## src/rtl/multiplier_pipe.sv

```systemverilog
`default_nettype none
// ============================================================================
//  Module      : multiplier_pipe
//  Description : Pipelined W x W -> 2W multiplier for signed or unsigned
//                operands. Stage 1 captures the operands, stage 2 holds W
//                partial products, and the remaining stages reduce them
//                with a pairwise adder tree. A single stall signal freezes
//                every stage when the output is not being accepted.
//  Revision    : 1.0 - initial release
// ============================================================================
module multiplier_pipe #(
  parameter int W = 8
) (
  input  logic           clk,
  input  logic           rst,
  input  logic           in_val,
  output logic           in_rdy,
  input  logic [W-1:0]   in_a,
  input  logic [W-1:0]   in_b,
  input  logic           in_sgn,
  output logic           out_val,
  input  logic           out_rdy,
  output logic [2*W-1:0] out_prod,
  output logic           busy
);

  localparam int LOGW = $clog2(W);
  localparam int LAT  = 2 + LOGW;
  localparam int PW   = 2 * W;

  // Stage 1: captured operands and their signedness.
  logic [W-1:0]  a_q;
  logic [W-1:0]  b_q;
  logic          sgn_q;

  // Valid bit per stage: [1] operands, [2] partial products, [3..LAT] tree.
  logic [LAT:1]  vld_q;

  // Level 0 holds the partial products; level j holds W>>j sums.
  // Entries beyond a level's population stay at zero.
  logic [PW-1:0] lvl_q [LOGW+1][W];
  logic [PW-1:0] lvl_d [LOGW+1][W];

  logic          stall;
  logic [PW-1:0] a_ext;
  logic [PW-1:0] row;

  assign stall    = vld_q[LAT] & ~out_rdy;
  assign in_rdy   = ~stall;
  assign out_val  = vld_q[LAT];
  assign out_prod = lvl_q[LOGW][0];
  assign busy     = |vld_q;

  // Partial-product generation and one adder-tree level per stage.
  always_comb begin
    a_ext = sgn_q ? {{W{a_q[W-1]}}, a_q} : {{W{1'b0}}, a_q};
    row   = '0;
    for (int i = 0; i < W; i++) begin
      row = a_ext << i;
      // For two's-complement multipliers the top bit of b carries weight
      // -2^(W-1), so its row is negated; this makes the 2W-bit sum the
      // exact signed product without extending b beyond W bits.
      if (sgn_q && (i == W - 1)) begin
        row = -row;
      end
      lvl_d[0][i] = b_q[i] ? row : '0;
    end
    for (int j = 1; j <= LOGW; j++) begin
      for (int k = 0; k < W; k++) begin
        lvl_d[j][k] = '0;
        if (k < (W >> j)) begin
          lvl_d[j][k] = lvl_q[j-1][2*k] + lvl_q[j-1][2*k+1];
        end
      end
    end
  end

  // Pipeline registers: freeze on stall, otherwise advance one stage.
  // Data only loads behind a valid bit so bubbles leave the last product
  // in place at the output.
  always_ff @(posedge clk or posedge rst) begin
    if (rst) begin
      a_q   <= '0;
      b_q   <= '0;
      sgn_q <= 1'b0;
      vld_q <= '0;
      for (int j = 0; j <= LOGW; j++) begin
        for (int k = 0; k < W; k++) begin
          lvl_q[j][k] <= '0;
        end
      end
    end else if (!stall) begin
      vld_q <= {vld_q[LAT-1:1], in_val};
      if (in_val) begin
        a_q   <= in_a;
        b_q   <= in_b;
        sgn_q <= in_sgn;
      end
      for (int j = 0; j <= LOGW; j++) begin
        if (vld_q[j+1]) begin
          for (int k = 0; k < W; k++) begin
            lvl_q[j][k] <= lvl_d[j][k];
          end
        end
      end
    end
  end

endmodule
`default_nettype wire

```

## config.mk

```make
export PLATFORM = ihp-sg13g2
export DESIGN_NAME = multiplier_pipe
export DESIGN_NICKNAME = d
export VERILOG_FILES = /design/src/rtl/multiplier_pipe.sv
export SDC_FILE = /design/constraint.sdc
export NUM_CORES = 1
export LEC_CHECK = 0
export BUFFER_PORTS_ARGS = -buffer_cell sg13g2_buf_2
export CAP_MARGIN = 30
export CORE_MARGIN = 20
export CORE_UTILIZATION = 50
export CTS_BUF_LIST = sg13g2_buf_4 sg13g2_buf_8
export DETAILED_ROUTE_END_ITERATION = 8
export GPL_TIMING_DRIVEN = 0
export PLACE_DENSITY_LB_ADDON = 0.08
export RECOVER_POWER = 25
export SLEW_MARGIN = 20
export SYNTH_ARGS = -nofsm -noshare
export SYNTH_HDL_FRONTEND = slang
export SYNTH_SLANG_ARGS = --single-unit
```

## constraint.sdc

```tcl
create_clock -name clk -period 6.6 [get_ports clk]
set_clock_uncertainty 0.1 [all_clocks]
set_input_delay 0.66 -clock clk [delete_from_list [all_inputs] [get_ports clk]]
set_output_delay 0.66 -clock clk [all_outputs]
set_load 0.01 [all_outputs]
```

==> flow_summary.rst, run 1 <==
.. list-table::
   :header-rows: 1

   * - Metric
     - Value
   * - Result of the run
     - finished, violations left
   * - Violations in the final reports
     - max-fanout violations
   * - Remaining global-route overflow
     - 0
   * - Largest area contributor in the synthesized netlist
     - sg13g2_dfrbpq_1
   * - Data arrival time of the critical path
     - 2.36 ns
   * - Achievable clock frequency
     - 440 MHz
   * - Standard-cell rows
     - 48
   * - Wire length of the first global-routing pass
     - 50400 um
   * - Actual slew at the worst max-slew pin
     - 0.329 ns
   * - Post-synth top area share
     - 0.504
   * - H-Tree Level Count
     - 5
   * - Root Buffer Master
     - sg13g2_buf_8
   * - Total Die Area
     - 51800 um2
   * - RSZ-0062 raised after global routing
     - false
   * - Average detailed-routed wire length per instance
     - 25.1 um
   * - Fraction of the mapped netlist area in simple logic gates
     - 0.174
   * - Dominant cells by area after synthesis
     - sg13g2_dfrbpq_1, sg13g2_nand2_1, sg13g2_o21ai_1
   * - Required time of the worst setup path
     - 6.69 ns
   * - Sum of Metal3 wire segment lengths after detailed routing
     - 13900 um
   * - Total Negative Setup Slacks
     - 0 ns
   * - Setup fix buffers added after clock tree synthesis
     - 0
   * - Total track usage
     - 0.0840
   * - Total number of nets in the final design
     - 1285
   * - Total clock sinks
     - 181
   * - Number of iterations in the first detailed-routing pass
     - 4
   * - Number of clock buffers inserted by TritonCTS
     - 49
   * - Cell leakage power
     - 996 nW
   * - Area inside the core boundary
     - 34000 um2
   * - Number of nets produced by synthesis
     - 1111
   * - Wire length the detailed router placed on Metal2
     - 17400 um
   * - Path category of the worst min-delay check
     - reg2reg
   * - CTS clk-pin slew, worst paths
     - 0.03 ns
   * - Drt total wl
     - 31900 um
   * - Max-slew violations
     - 0
   * - Io pins
     - 40
   * - Routability Congestion
     - 0.494
   * - Antenna-violating nets left
     - 0
   * - Die Y-Extent
     - 228 um
   * - Sequential element share of the synthesized area
     - 0.504
   * - Category of the worst setup path launch point
     - input pin
   * - Worst VDD drop
     - 3910 uV
   * - Detail Placement HPWL
     - 25000 um
   * - Mean post-synth cell area
     - 16.1 um2
   * - Final Setup Violations
     - 0
   * - Most instantiated cells after synthesis
     - sg13g2_nand2_1, sg13g2_dfrbpq_1, sg13g2_o21ai_1
   * - Count of state elements after synthesis
     - 181
   * - Hold bufs inserted after CTS
     - 0
   * - Clock Path Buffers
     - 3
   * - Max Cap Viol
     - 0
   * - Metal4 routed WL
     - 621 um
   * - Portion of netlist area occupied by mux cells
     - 0.0372
   * - Share of the synthesized netlist area taken by xor and xnor gates
     - 0.102
   * - Top flip-flop cell by instance count after synthesis
     - sg13g2_dfrbpq_1
   * - Compound-Gate Fraction of Synth Area
     - 0.133
   * - DRC errors left
     - 0
   * - Number of instances in the synthesized netlist
     - 1090
   * - Dominant combinational cell family by area after synthesis
     - simple AND/OR/NAND/NOR gates
   * - Overall via count from detail_route
     - 7611
   * - Final hold violations
     - 0
   * - Antenna diode count
     - 0
   * - Horizontal extent of the die
     - 228 um
   * - Fraction of final layout cells sized beyond drive strength 1
     - 0.0668
   * - Most common cell in the synthesized netlist
     - sg13g2_nand2_1
   * - Unique masters post-synth
     - 35
   * - Initial drt markers
     - 365
   * - Number of global-route vias before repair
     - 7732
   * - TAP cells
     - 0
   * - Pin count of the biggest net entering global routing
     - 17
   * - Max transition margin
     - 0.869
   * - Max-fanout violation count
     - 1
   * - Ys Warns
     - 1
   * - Crit path kind
     - in2reg
   * - Total power
     - 4.81 mW
   * - Post-CTS resize count
     - 0
   * - Netlist area before placement
     - 17600 um2
   * - Clock latency of the later-clocked register in the worst-skew pair
     - 0.31 ns
   * - Power per standard cell area
     - 244 nW/um2
   * - Endpoint type of the worst setup path
     - flop
   * - Critical path peak fanout
     - 8
   * - Port bufs
     - 39
   * - Final clock period utilization by the worst path
     - 0.344
   * - Initial core utilization
     - 0.518
   * - Clock tree from TritonCTS
     - done
   * - Initial antenna violation count
     - 0
   * - Growth of design area from synthesis to finish
     - 12.2%
   * - Minimum period implied by the final worst setup slack
     - 2.27 ns
   * - Vias per Instance
     - 5.98
power by group:
group / switching, mW / total (mW) / internal [mW]
clock network: 0.321 / 0.870 / 0.549
registers: 0.247 / 2.41 / 2.16
logic: 0.851 / 1.53 / 0.678
total: 1.42 / 4.81 / 3.39
metrics by stage:
step / cells / worst slack (ns) / cell area (um2) / util / hold slack (ns)
3_3_place_gp: 1129 / 1.22 / 17900 / 0.528 / 0.169
2_1_floorplan: 1090 / 2.56 / 17600 / - / 0.160
3_5_place_dp: 1213 / 4.00 / 18500 / 0.546 / 0.174
5_1_grt: 1273 / 4.20 / 19700 / 0.581 / 0.190
4_1_cts: 1273 / 4.33 / 19800 / 0.582 / 0.181
6_report: 1273 / 4.33 / 19700 / 0.581 / 0.177
flip-flops by register name, indices dropped and copies added, names as in the netlist:
signal	flops
a_q	8
b_q	8
lvl_q	143
out_prod	16
sgn_q	1
vld_q	5
metal layers:
metal | vias to the layer above | share of wire | GRT usage
Metal5 | - | 0 | 0
Metal4 | 0 | 0.019 | 0
Metal3 | 101 | 0.43 | 0.129
Metal2 | 3426 | 0.55 | 0.216
Metal1 | 4084 | - | -
final timing paths:
kind / startpoint / to / slack (ns) / cells past startpoint
setup / recovery: out_rdy / a_q[0] / 4.33 / 10
hold reg to reg: out_prod[10] / out_prod[10] / 0.18 / 2
setup reg to reg: vld_q[5] / a_q[0] / 4.53 / 9
hold / removal: out_prod[10] / out_prod[10] / 0.18 / 2
min in group asynchronous: rst / lvl_q[442] / 0.87 / 4
max in group asynchronous: rst / lvl_q[469] / 4.97 / 6
cells by family (layout without fill, tap and decap cells):
group / Yosys count / in the layout
xor gates and xnor gates: 124 / 124
DFF: 181 / 181
AOI/OAI and AO/OA: 241 / 241
muxes: 36 / 36
buffers and inverters: 119 / 302
and+or+nand+nor: 389 / 389
layout by cell type, fill, tap and decap left out, types with 24 or more instances in the layout:
master           synthesis  layout
sg13g2_nand2_1         257     257
sg13g2_buf_1            86     186
sg13g2_dfrbpq_1        181     181
sg13g2_o21ai_1         178     178
sg13g2_xnor2_1          89      89
sg13g2_buf_8             2      51
sg13g2_nor2_1           49      49
sg13g2_inv_1            28      39
sg13g2_mux2_1           36      36
sg13g2_xor2_1           35      35
sg13g2_buf_2             2      25
sg13g2_a21oi_1          24      24
layout make-up:
type / count / area [um2]
fill: 1854 / 14200
sequential: 181 / 8870
multi-input combinational: 790 / 7850
clock buffer: 49 / 1160
timing repair buffer: 123 / 934
buffer: 91 / 704
inverter: 28 / 152
clock inverter: 11 / 59.9
worst max-delay path, stage by stage:
cell             delay (ns)
sg13g2_buf_1           0.06
sg13g2_nand2b_1        0.19
sg13g2_buf_1           0.14
sg13g2_buf_1           0.19
sg13g2_nand2_1         0.08
sg13g2_buf_1           0.10
sg13g2_buf_1           0.20
sg13g2_buf_1           0.20
sg13g2_buf_1           0.32
sg13g2_mux2_1          0.23
No activity file was read; power rests on OpenSTA's default activity.
==> run 2, diff against run 1 <==
--- a/config.mk
+++ b/config.mk
@@ -5,6 +5,7 @@
 export SDC_FILE = /design/constraint.sdc
 export NUM_CORES = 1
 export LEC_CHECK = 0
+export ABC_AREA = 1
 export BUFFER_PORTS_ARGS = -buffer_cell sg13g2_buf_2
 export CAP_MARGIN = 30
 export CORE_MARGIN = 20
==> constraint.sdc (replaced) <==
create_clock -name clk -period 1.85 [get_ports clk]
set_clock_uncertainty 0.1 [all_clocks]
set_input_delay 0.185 -clock clk [delete_from_list [all_inputs] [get_ports clk]]
set_output_delay 0.185 -clock clk [all_outputs]
set_load 0.01 [all_outputs]
==> run 2 against run 1 <==
Compared with the run above: the run still ends with max-fanout violations unresolved; clock-buffer cell count unchanged; first-iteration DRC count decreased by 39%; final cell count decreased by 7.3%; critical path type is now reg2reg; critical path depth increased by 1; total power increased to 3.6 times the previous value; core utilization increased by 1.4 points; via count decreased by 12%; global-route usage decreased by 0.44 points; setup slack got worse by 4.2 ns; sequential power increased to 3.6 times the previous value; largest power group unchanged.
==> flow_summary.rst, run 2 <==
.. list-table::
   :header-rows: 1

   * - Metric
     - Value
   * - Required time of the worst setup path
     - 1.93 ns
   * - Die Y-Extent
     - 220 um
   * - Worst Hold End
     - b_q[7]
   * - Number of global-route vias before repair
     - 6963
   * - Port bufs
     - 39
   * - Remaining global-route overflow
     - 0
   * - Final clock period utilization by the worst path
     - 0.912
   * - DRC errors left
     - 0
   * - Delay of the slowest cell on the worst path
     - 0.25 ns
   * - Max-fanout violation count
     - 1
   * - Pre-CTS WS
     - -0.273 ns
   * - Initial core utilization
     - 0.518
   * - Dominant cells by area after synthesis
     - sg13g2_dfrbpq_1, sg13g2_nand2_1, sg13g2_o21ai_1
   * - Cell leakage power
     - 898 nW
   * - End of the worst register-to-register path
     - lvl_q[398]
   * - Mean post-synth cell area
     - 16.4 um2
   * - Io pins
     - 40
   * - Final Hold Slack
     - 0.0663 ns
   * - Most flops, register
     - lvl_q
   * - Number of nets produced by synthesis
     - 1009
   * - Worst reg-to-reg setup slack
     - 0.16 ns
   * - Growth of design area from synthesis to finish
     - 14.8%
   * - Horizontal extent of the die
     - 220 um
   * - Antenna-violating nets left
     - 0
   * - Post-synth top area share
     - 0.549
   * - Area inside the core boundary
     - 31200 um2
   * - Most common cell in the synthesized netlist
     - sg13g2_dfrbpq_1
   * - Drt total wl
     - 27900 um
   * - Netlist area before placement
     - 16200 um2
   * - Initial antenna violation count
     - 0
   * - Average detailed-routed wire length per instance
     - 23.6 um
   * - Peak-usage layer in the global routing report
     - Metal2
   * - Worst path setup slack after routing
     - 0.163 ns
   * - Total track usage
     - 0.0796
   * - Max transition margin
     - 0.893
   * - Minimum period implied by the final worst setup slack
     - 1.69 ns
   * - Critical Path, Cell by Cell
     - inv_1, buf_1, a21oi_1, nor2_1, nor2_1, a21oi_1, o21ai_1, a21oi_1, a21oi_1, nand3b_1, nand3_1
   * - Number of iterations in the first detailed-routing pass
     - 4
   * - Routability Congestion
     - 0.492
   * - Hold Path Origin
     - in_val
   * - Clock Path Buffers
     - 3
   * - Achievable clock frequency
     - 593 MHz
   * - Metal3 track demand over resource
     - 0.130
   * - H-Tree Level Count
     - 5
   * - Wire length of the first global-routing pass
     - 44200 um
   * - Launching point of the worst reg2reg path
     - a_q[1]
   * - Category of the worst setup path launch point
     - flop
   * - Vias per Instance
     - 5.64
   * - Worst VDD drop
     - 24900 uV
   * - Result of the run
     - finished, violations left
   * - Area of the multi-input gates
     - 6550 um2
   * - Final instance area
     - 18600 um2
   * - Max Cap Viol
     - 0
   * - Standard-cell rows
     - 46
   * - Path category of the worst min-delay check
     - in2reg
   * - Unique masters post-synth
     - 24
   * - Power per standard cell area
     - 926 nW/um2
   * - Count of state elements after synthesis
     - 181
   * - Detail Placement HPWL
     - 21600 um
   * - Pin count of the biggest net entering global routing
     - 17
   * - Library cell appearing most often on the critical path
     - sg13g2_a21oi_1
   * - GR Layer Usage Metal4
     - 0
   * - Total Die Area
     - 48300 um2
   * - Number of inserted filler cells in the final layout
     - 1687
   * - Clock tree from TritonCTS
     - done
   * - Most frequent standard cell in the layout excluding fill and tap cells
     - sg13g2_dfrbpq_1
   * - Clock latency of the later-clocked register in the worst-skew pair
     - 0.31 ns
   * - Root Buffer Master
     - sg13g2_buf_8
   * - Largest area contributor in the synthesized netlist
     - sg13g2_dfrbpq_1
   * - Final Setup Violations
     - 0
   * - Antenna diode count
     - 0
   * - Fraction of final layout cells sized beyond drive strength 1
     - 0.0966
   * - Final hold violations
     - 0
   * - Total clock sinks
     - 181
   * - Number of flip-flops under the largest register name
     - 143
   * - Area after DPL
     - 17000 um2
   * - Max-slew violations
     - 0
   * - Most used cells in the layout excluding fill and tap cells
     - sg13g2_dfrbpq_1, sg13g2_nand2_1, sg13g2_buf_1, sg13g2_nor2_1, sg13g2_o21ai_1
   * - Sequential element share of the synthesized area
     - 0.549
   * - Metal2 global-route usage
     - 0.196
   * - Flip-flop and latch area
     - 8870 um2
   * - Violations in the final reports
     - max-fanout violations
   * - TAP cells
     - 0
   * - Number of instances in the synthesized netlist
     - 988
   * - Ys Warns
     - 1
   * - Total number of nets in the final design
     - 1192
   * - Hold path cells
     - 3
   * - Endpoint type of the worst setup path
     - flop
   * - Total power
     - 17.2 mW
   * - Top flip-flop cell by instance count after synthesis
     - sg13g2_dfrbpq_1
   * - CTS clk-pin slew, worst paths
     - 0.03 ns
   * - Most instantiated cells after synthesis
     - sg13g2_dfrbpq_1, sg13g2_nand2_1, sg13g2_nor2_1
   * - Data arrival time of the critical path
     - 1.77 ns
   * - Depth of the most critical reg-to-reg path
     - 11
   * - Number of clock buffers inserted by TritonCTS
     - 49
   * - CP max-delay cell
     - sg13g2_buf_1
   * - Initial drt markers
     - 222
   * - Critical path peak fanout
     - 8
   * - Overall via count from detail_route
     - 6661
   * - Actual slew at the worst max-slew pin
     - 0.267 ns
   * - Crit path kind
     - reg2reg
==> run 2: cell types whose count changed after synthesis, sizes merged, moves of 25 or more <==
cell   delta
nand2    -57
nor2     +55
inv      +38
xnor2    -37
mux2     -25
a21oi    +66
o21ai    -80
buf      -37
==> run 2: metal layers <==
layer,part of all wire,vias up,wire (um)
Metal4,0.014,0,378
Metal1,-,3705,-
Metal3,0.45,73,12500
Metal2,0.54,2883,15000
Metal5,0,-,0
==> run 2: report_power, final <==
| part | internal, mW | switching (mW) | total (mW) |
|---|---|---|---|
| sequential | 7.79 | 0.781 | 8.57 |
| clock | 1.96 | 1.12 | 3.08 |
| combinational | 2.42 | 3.10 | 5.52 |
| total | 12.2 | 5.01 | 17.2 |
==> run 2: cell families after synthesis <==
kind of cell              share of synthesized area
AOI/OAI and AO/OA                             0.117
xor gates and xnor gates                     0.0952
buffers and inverters                        0.0469
DFF                                           0.549
muxes                                        0.0123
and+or+nand+nor                               0.180
==> run 2: worst max path at each step <==
stage | startpoint | end | slack [ns]
global placement | out_rdy | lvl_q[397] | -0.01
CTS | vld_q[5] | lvl_q[394] | 0.08
floorplan | lvl_q[343] | lvl_q[239] | 0.35
finish | a_q[1] | lvl_q[398] | 0.16
detailed placement | out_rdy | lvl_q[394] | -0.27
global route | lvl_q[371] | lvl_q[255] | -0.01
==> run 2: timing repair <==
item,4_1_cts,5_1_grt
hold endpoints to repair,17,0
setup buffers,0,8
endpoints found under the setup margin,42,47
hold buffers,17,0
resized for setup,3,3
pin swaps,0,8
==> run 2: stage by stage <==
step	setup TNS [ns]	instances	util
global placement	-0.00992	1027	0.529
CTS	0	1172	0.593
global route	-0.0256	1180	0.594
detailed placement	-7.21	1095	0.545
finish	0	1180	0.594
floorplan	0	988	-
==> run 2: worst max-delay path: cells and delay by family (launching register included) <==
| kind | cells | cell delay, ns |
|---|---|---|
| compound gates | 5 | 0.61 |
| simple gates | 4 | 0.34 |
| buf+inv | 2 | 0.33 |
| flops | 1 | 0.17 |
==> run 2: cell type report <==
class | instances | area share
clock inverter | 11 | 0.00323
sequential | 181 | 0.478
timing repair buffer | 132 | 0.0622
multi-input combinational | 687 | 0.353
buffer | 54 | 0.0215
clock buffer | 49 | 0.0623
inverter | 66 | 0.0197
==> run 3, diff against run 2 <==
--- a/config.mk
+++ b/config.mk
@@ -9,7 +9,7 @@
 export BUFFER_PORTS_ARGS = -buffer_cell sg13g2_buf_2
 export CAP_MARGIN = 30
 export CORE_MARGIN = 20
-export CORE_UTILIZATION = 50
+export CORE_UTILIZATION = 45
 export CTS_BUF_LIST = sg13g2_buf_4 sg13g2_buf_8
 export DETAILED_ROUTE_END_ITERATION = 8
 export GPL_TIMING_DRIVEN = 0
==> run 3 against run 2 <==
Compared with the run above: the run still ends with max-fanout violations unresolved; hold slack better by 0.0045 ns; sequential share of layout area down 0.074 points; clock power about the same; sequential power about the same; non-clock buffer count unchanged; combinational power up 1%; global-route usage down 0.40 points; critical path depth unchanged; final cell count unchanged; register-to-register slack about the same; first-iteration DRC count up 8.6%; clock-buffer cell count unchanged; largest cell class unchanged.
==> flow_summary.rst, run 3 (synthesis results as in run 2) <==
.. list-table::
   :header-rows: 1

   * - Metric
     - Value
   * - TAP cells
     - 0
   * - Final Hold Slack
     - 0.0709 ns
   * - Total clock sinks
     - 181
   * - Number of global-route vias before repair
     - 7047
   * - Port bufs
     - 39
   * - Final hold violations
     - 0
   * - Detail Placement HPWL
     - 22100 um
   * - Clock Path Buffers
     - 3
   * - H-Tree Level Count
     - 5
   * - Initial antenna violation count
     - 0
   * - Total Die Area
     - 52700 um2
   * - Io pins
     - 40
   * - Crit path kind
     - reg2reg
   * - Critical path peak fanout
     - 8
   * - Hold Path Origin
     - in_val
   * - Antenna diode count
     - 0
   * - Pin count of the biggest net entering global routing
     - 17
   * - RSZ-0062 raised after global routing
     - false
   * - Most frequent standard cell in the layout excluding fill and tap cells
     - sg13g2_dfrbpq_1
   * - Minimum period implied by the final worst setup slack
     - 1.69 ns
   * - Path category of the worst min-delay check
     - in2reg
   * - Initial drt markers
     - 241
   * - Final Setup Violations
     - 0
   * - CP max-delay cell
     - sg13g2_buf_1
   * - Die Y-Extent
     - 230 um
   * - Final instance area
     - 18600 um2
   * - Required time of the worst setup path
     - 1.94 ns
   * - Buffer and inverter count on the worst path
     - 2
   * - Average detailed-routed wire length per instance
     - 24.2 um
   * - Routability Congestion
     - 0.491
   * - Worst reg-to-reg setup slack
     - 0.16 ns
   * - Worst Hold End
     - b_q[7]
   * - Total Negative Setup Slacks
     - 0 ns
   * - Final clock period utilization by the worst path
     - 0.916
   * - Total track usage
     - 0.0756
   * - Launching point of the worst reg2reg path
     - a_q[1]
   * - DRC errors left
     - 0
   * - Fraction of final layout cells sized beyond drive strength 1
     - 0.114
   * - Max-slew violations
     - 0
   * - Root Buffer Master
     - sg13g2_buf_8
   * - Critical Path, Cell by Cell
     - inv_1, buf_1, a21oi_1, nor2_1, nor2_1, a21oi_1, o21ai_1, a21oi_1, a21oi_1, nand3b_1, nand3_1
   * - Standard-cell rows
     - 49
   * - Area after DPL
     - 17000 um2
   * - Remaining global-route overflow
     - 0
   * - Category of the worst setup path launch point
     - flop
   * - Drt total wl
     - 28600 um
   * - Most used cells in the layout excluding fill and tap cells
     - sg13g2_dfrbpq_1, sg13g2_nand2_1, sg13g2_buf_1, sg13g2_nor2_1, sg13g2_o21ai_1
   * - End of the worst register-to-register path
     - lvl_q[398]
   * - Clock latency of the later-clocked register in the worst-skew pair
     - 0.31 ns
   * - Delay of the slowest cell on the worst path
     - 0.26 ns
   * - Data arrival time of the critical path
     - 1.78 ns
   * - Overall via count from detail_route
     - 6673
   * - Antenna-violating nets left
     - 0
   * - Power per standard cell area
     - 928 nW/um2
   * - Library cell appearing most often on the critical path
     - sg13g2_a21oi_1
   * - Wire length of the first global-routing pass
     - 45700 um
   * - Violations in the final reports
     - max-fanout violations
   * - Max Cap Viol
     - 0
   * - Hold path cells
     - 3
   * - Total power
     - 17.2 mW
   * - Number of clock buffers inserted by TritonCTS
     - 49
   * - Max-fanout violation count
     - 1
   * - Wire length the detailed router placed on Metal2
     - 15400 um
   * - Max transition margin
     - 0.886
   * - Vias per Instance
     - 5.66
   * - Most flops, register
     - lvl_q
   * - Number of iterations in the first detailed-routing pass
     - 4
   * - Pre-CTS WS
     - -0.266 ns
   * - Category of cells accounting for the largest share of critical-path delay
     - compound AO/OA/AOI/OAI gates
   * - Growth of design area from synthesis to finish
     - 15.0%
   * - Worst VDD drop
     - 12800 uV
   * - Number of flip-flops under the largest register name
     - 143
   * - Horizontal extent of the die
     - 230 um
   * - Worst path setup slack after routing
     - 0.155 ns
   * - CTS clk-pin slew, worst paths
     - 0.03 ns
   * - Depth of the most critical reg-to-reg path
     - 11
   * - Result of the run
     - finished, violations left
   * - Area inside the core boundary
     - 35000 um2
   * - Cell leakage power
     - 1130 nW
   * - Actual slew at the worst max-slew pin
     - 0.286 ns
   * - Endpoint type of the worst setup path
     - flop
   * - Clock tree from TritonCTS
     - done
   * - Sum of Metal3 wire segment lengths after detailed routing
     - 12800 um
   * - Total number of nets in the final design
     - 1192
   * - Achievable clock frequency
     - 590 MHz
   * - Metal4 routed WL
     - 387 um
   * - Initial core utilization
     - 0.461
run 3: power breakdown:
group,switching (mW),internal [mW]
Clock,1.11,1.96
Sequential,0.783,7.80
Combinational,3.13,2.46
Total,5.03,12.2
run 3: per-layer routing:
metal	GRT usage	share of wire
Metal2	0.188	0.54
Metal3	0.121	0.45
Metal4	0	0.014
Metal5	0	0.00070
run 3: worst max path at each step:
stage | start | endpoint | slack, ns | cells after the start
3_3_place_gp | out_rdy | lvl_q[397] | -0.02 | 8
5_1_grt | lvl_q[408] | lvl_q[335] | 0.002 | 13
2_1_floorplan | lvl_q[343] | lvl_q[239] | 0.35 | 19
3_5_place_dp | out_rdy | lvl_q[395] | -0.27 | 10
4_1_cts | vld_q[5] | lvl_q[395] | 0.03 | 10
6_report | a_q[1] | lvl_q[398] | 0.16 | 11
run 3: layout make-up:
| type | instances | area, um2 |
|---|---|---|
| sequential | 181 | 8870 |
| inverter | 66 | 359 |
| clock buffer | 49 | 1160 |
| multi-input combinational | 687 | 6560 |
| timing repair buffer | 132 | 1190 |
| clock inverter | 11 | 59.9 |
| buffer | 54 | 399 |
| fill | 2021 | 16400 |
run 3: what timing repair did:
item                       in CTS  in global routing
pin swaps                       0                  8
setup buffers                   0                  9
setup endpoints to repair      40                 46
gates resized for setup         2                  8
hold buffers                   17                  0
hold endpoints to repair       17                  0
run 3: worst reg2reg max path, stage by stage, from the launching register on:
cell and delay [ns]:
sg13g2_dfrbpq_1 0.17, sg13g2_inv_1 0.09, sg13g2_buf_1 0.26, sg13g2_a21oi_1 0.15, sg13g2_nor2_1 0.10, sg13g2_nor2_1 0.07, sg13g2_a21oi_1 0.11, sg13g2_o21ai_1 0.11
sg13g2_a21oi_1 0.13, sg13g2_a21oi_1 0.11, sg13g2_nand3b_1 0.13, sg13g2_nand3_1 0.05
run 3: through the flow:
step	utilization	cells
2_1_floorplan	-	988
3_3_place_gp	0.472	1027
3_5_place_dp	0.486	1094
4_1_cts	0.528	1171
5_1_grt	0.531	1180
6_report	0.531	1180
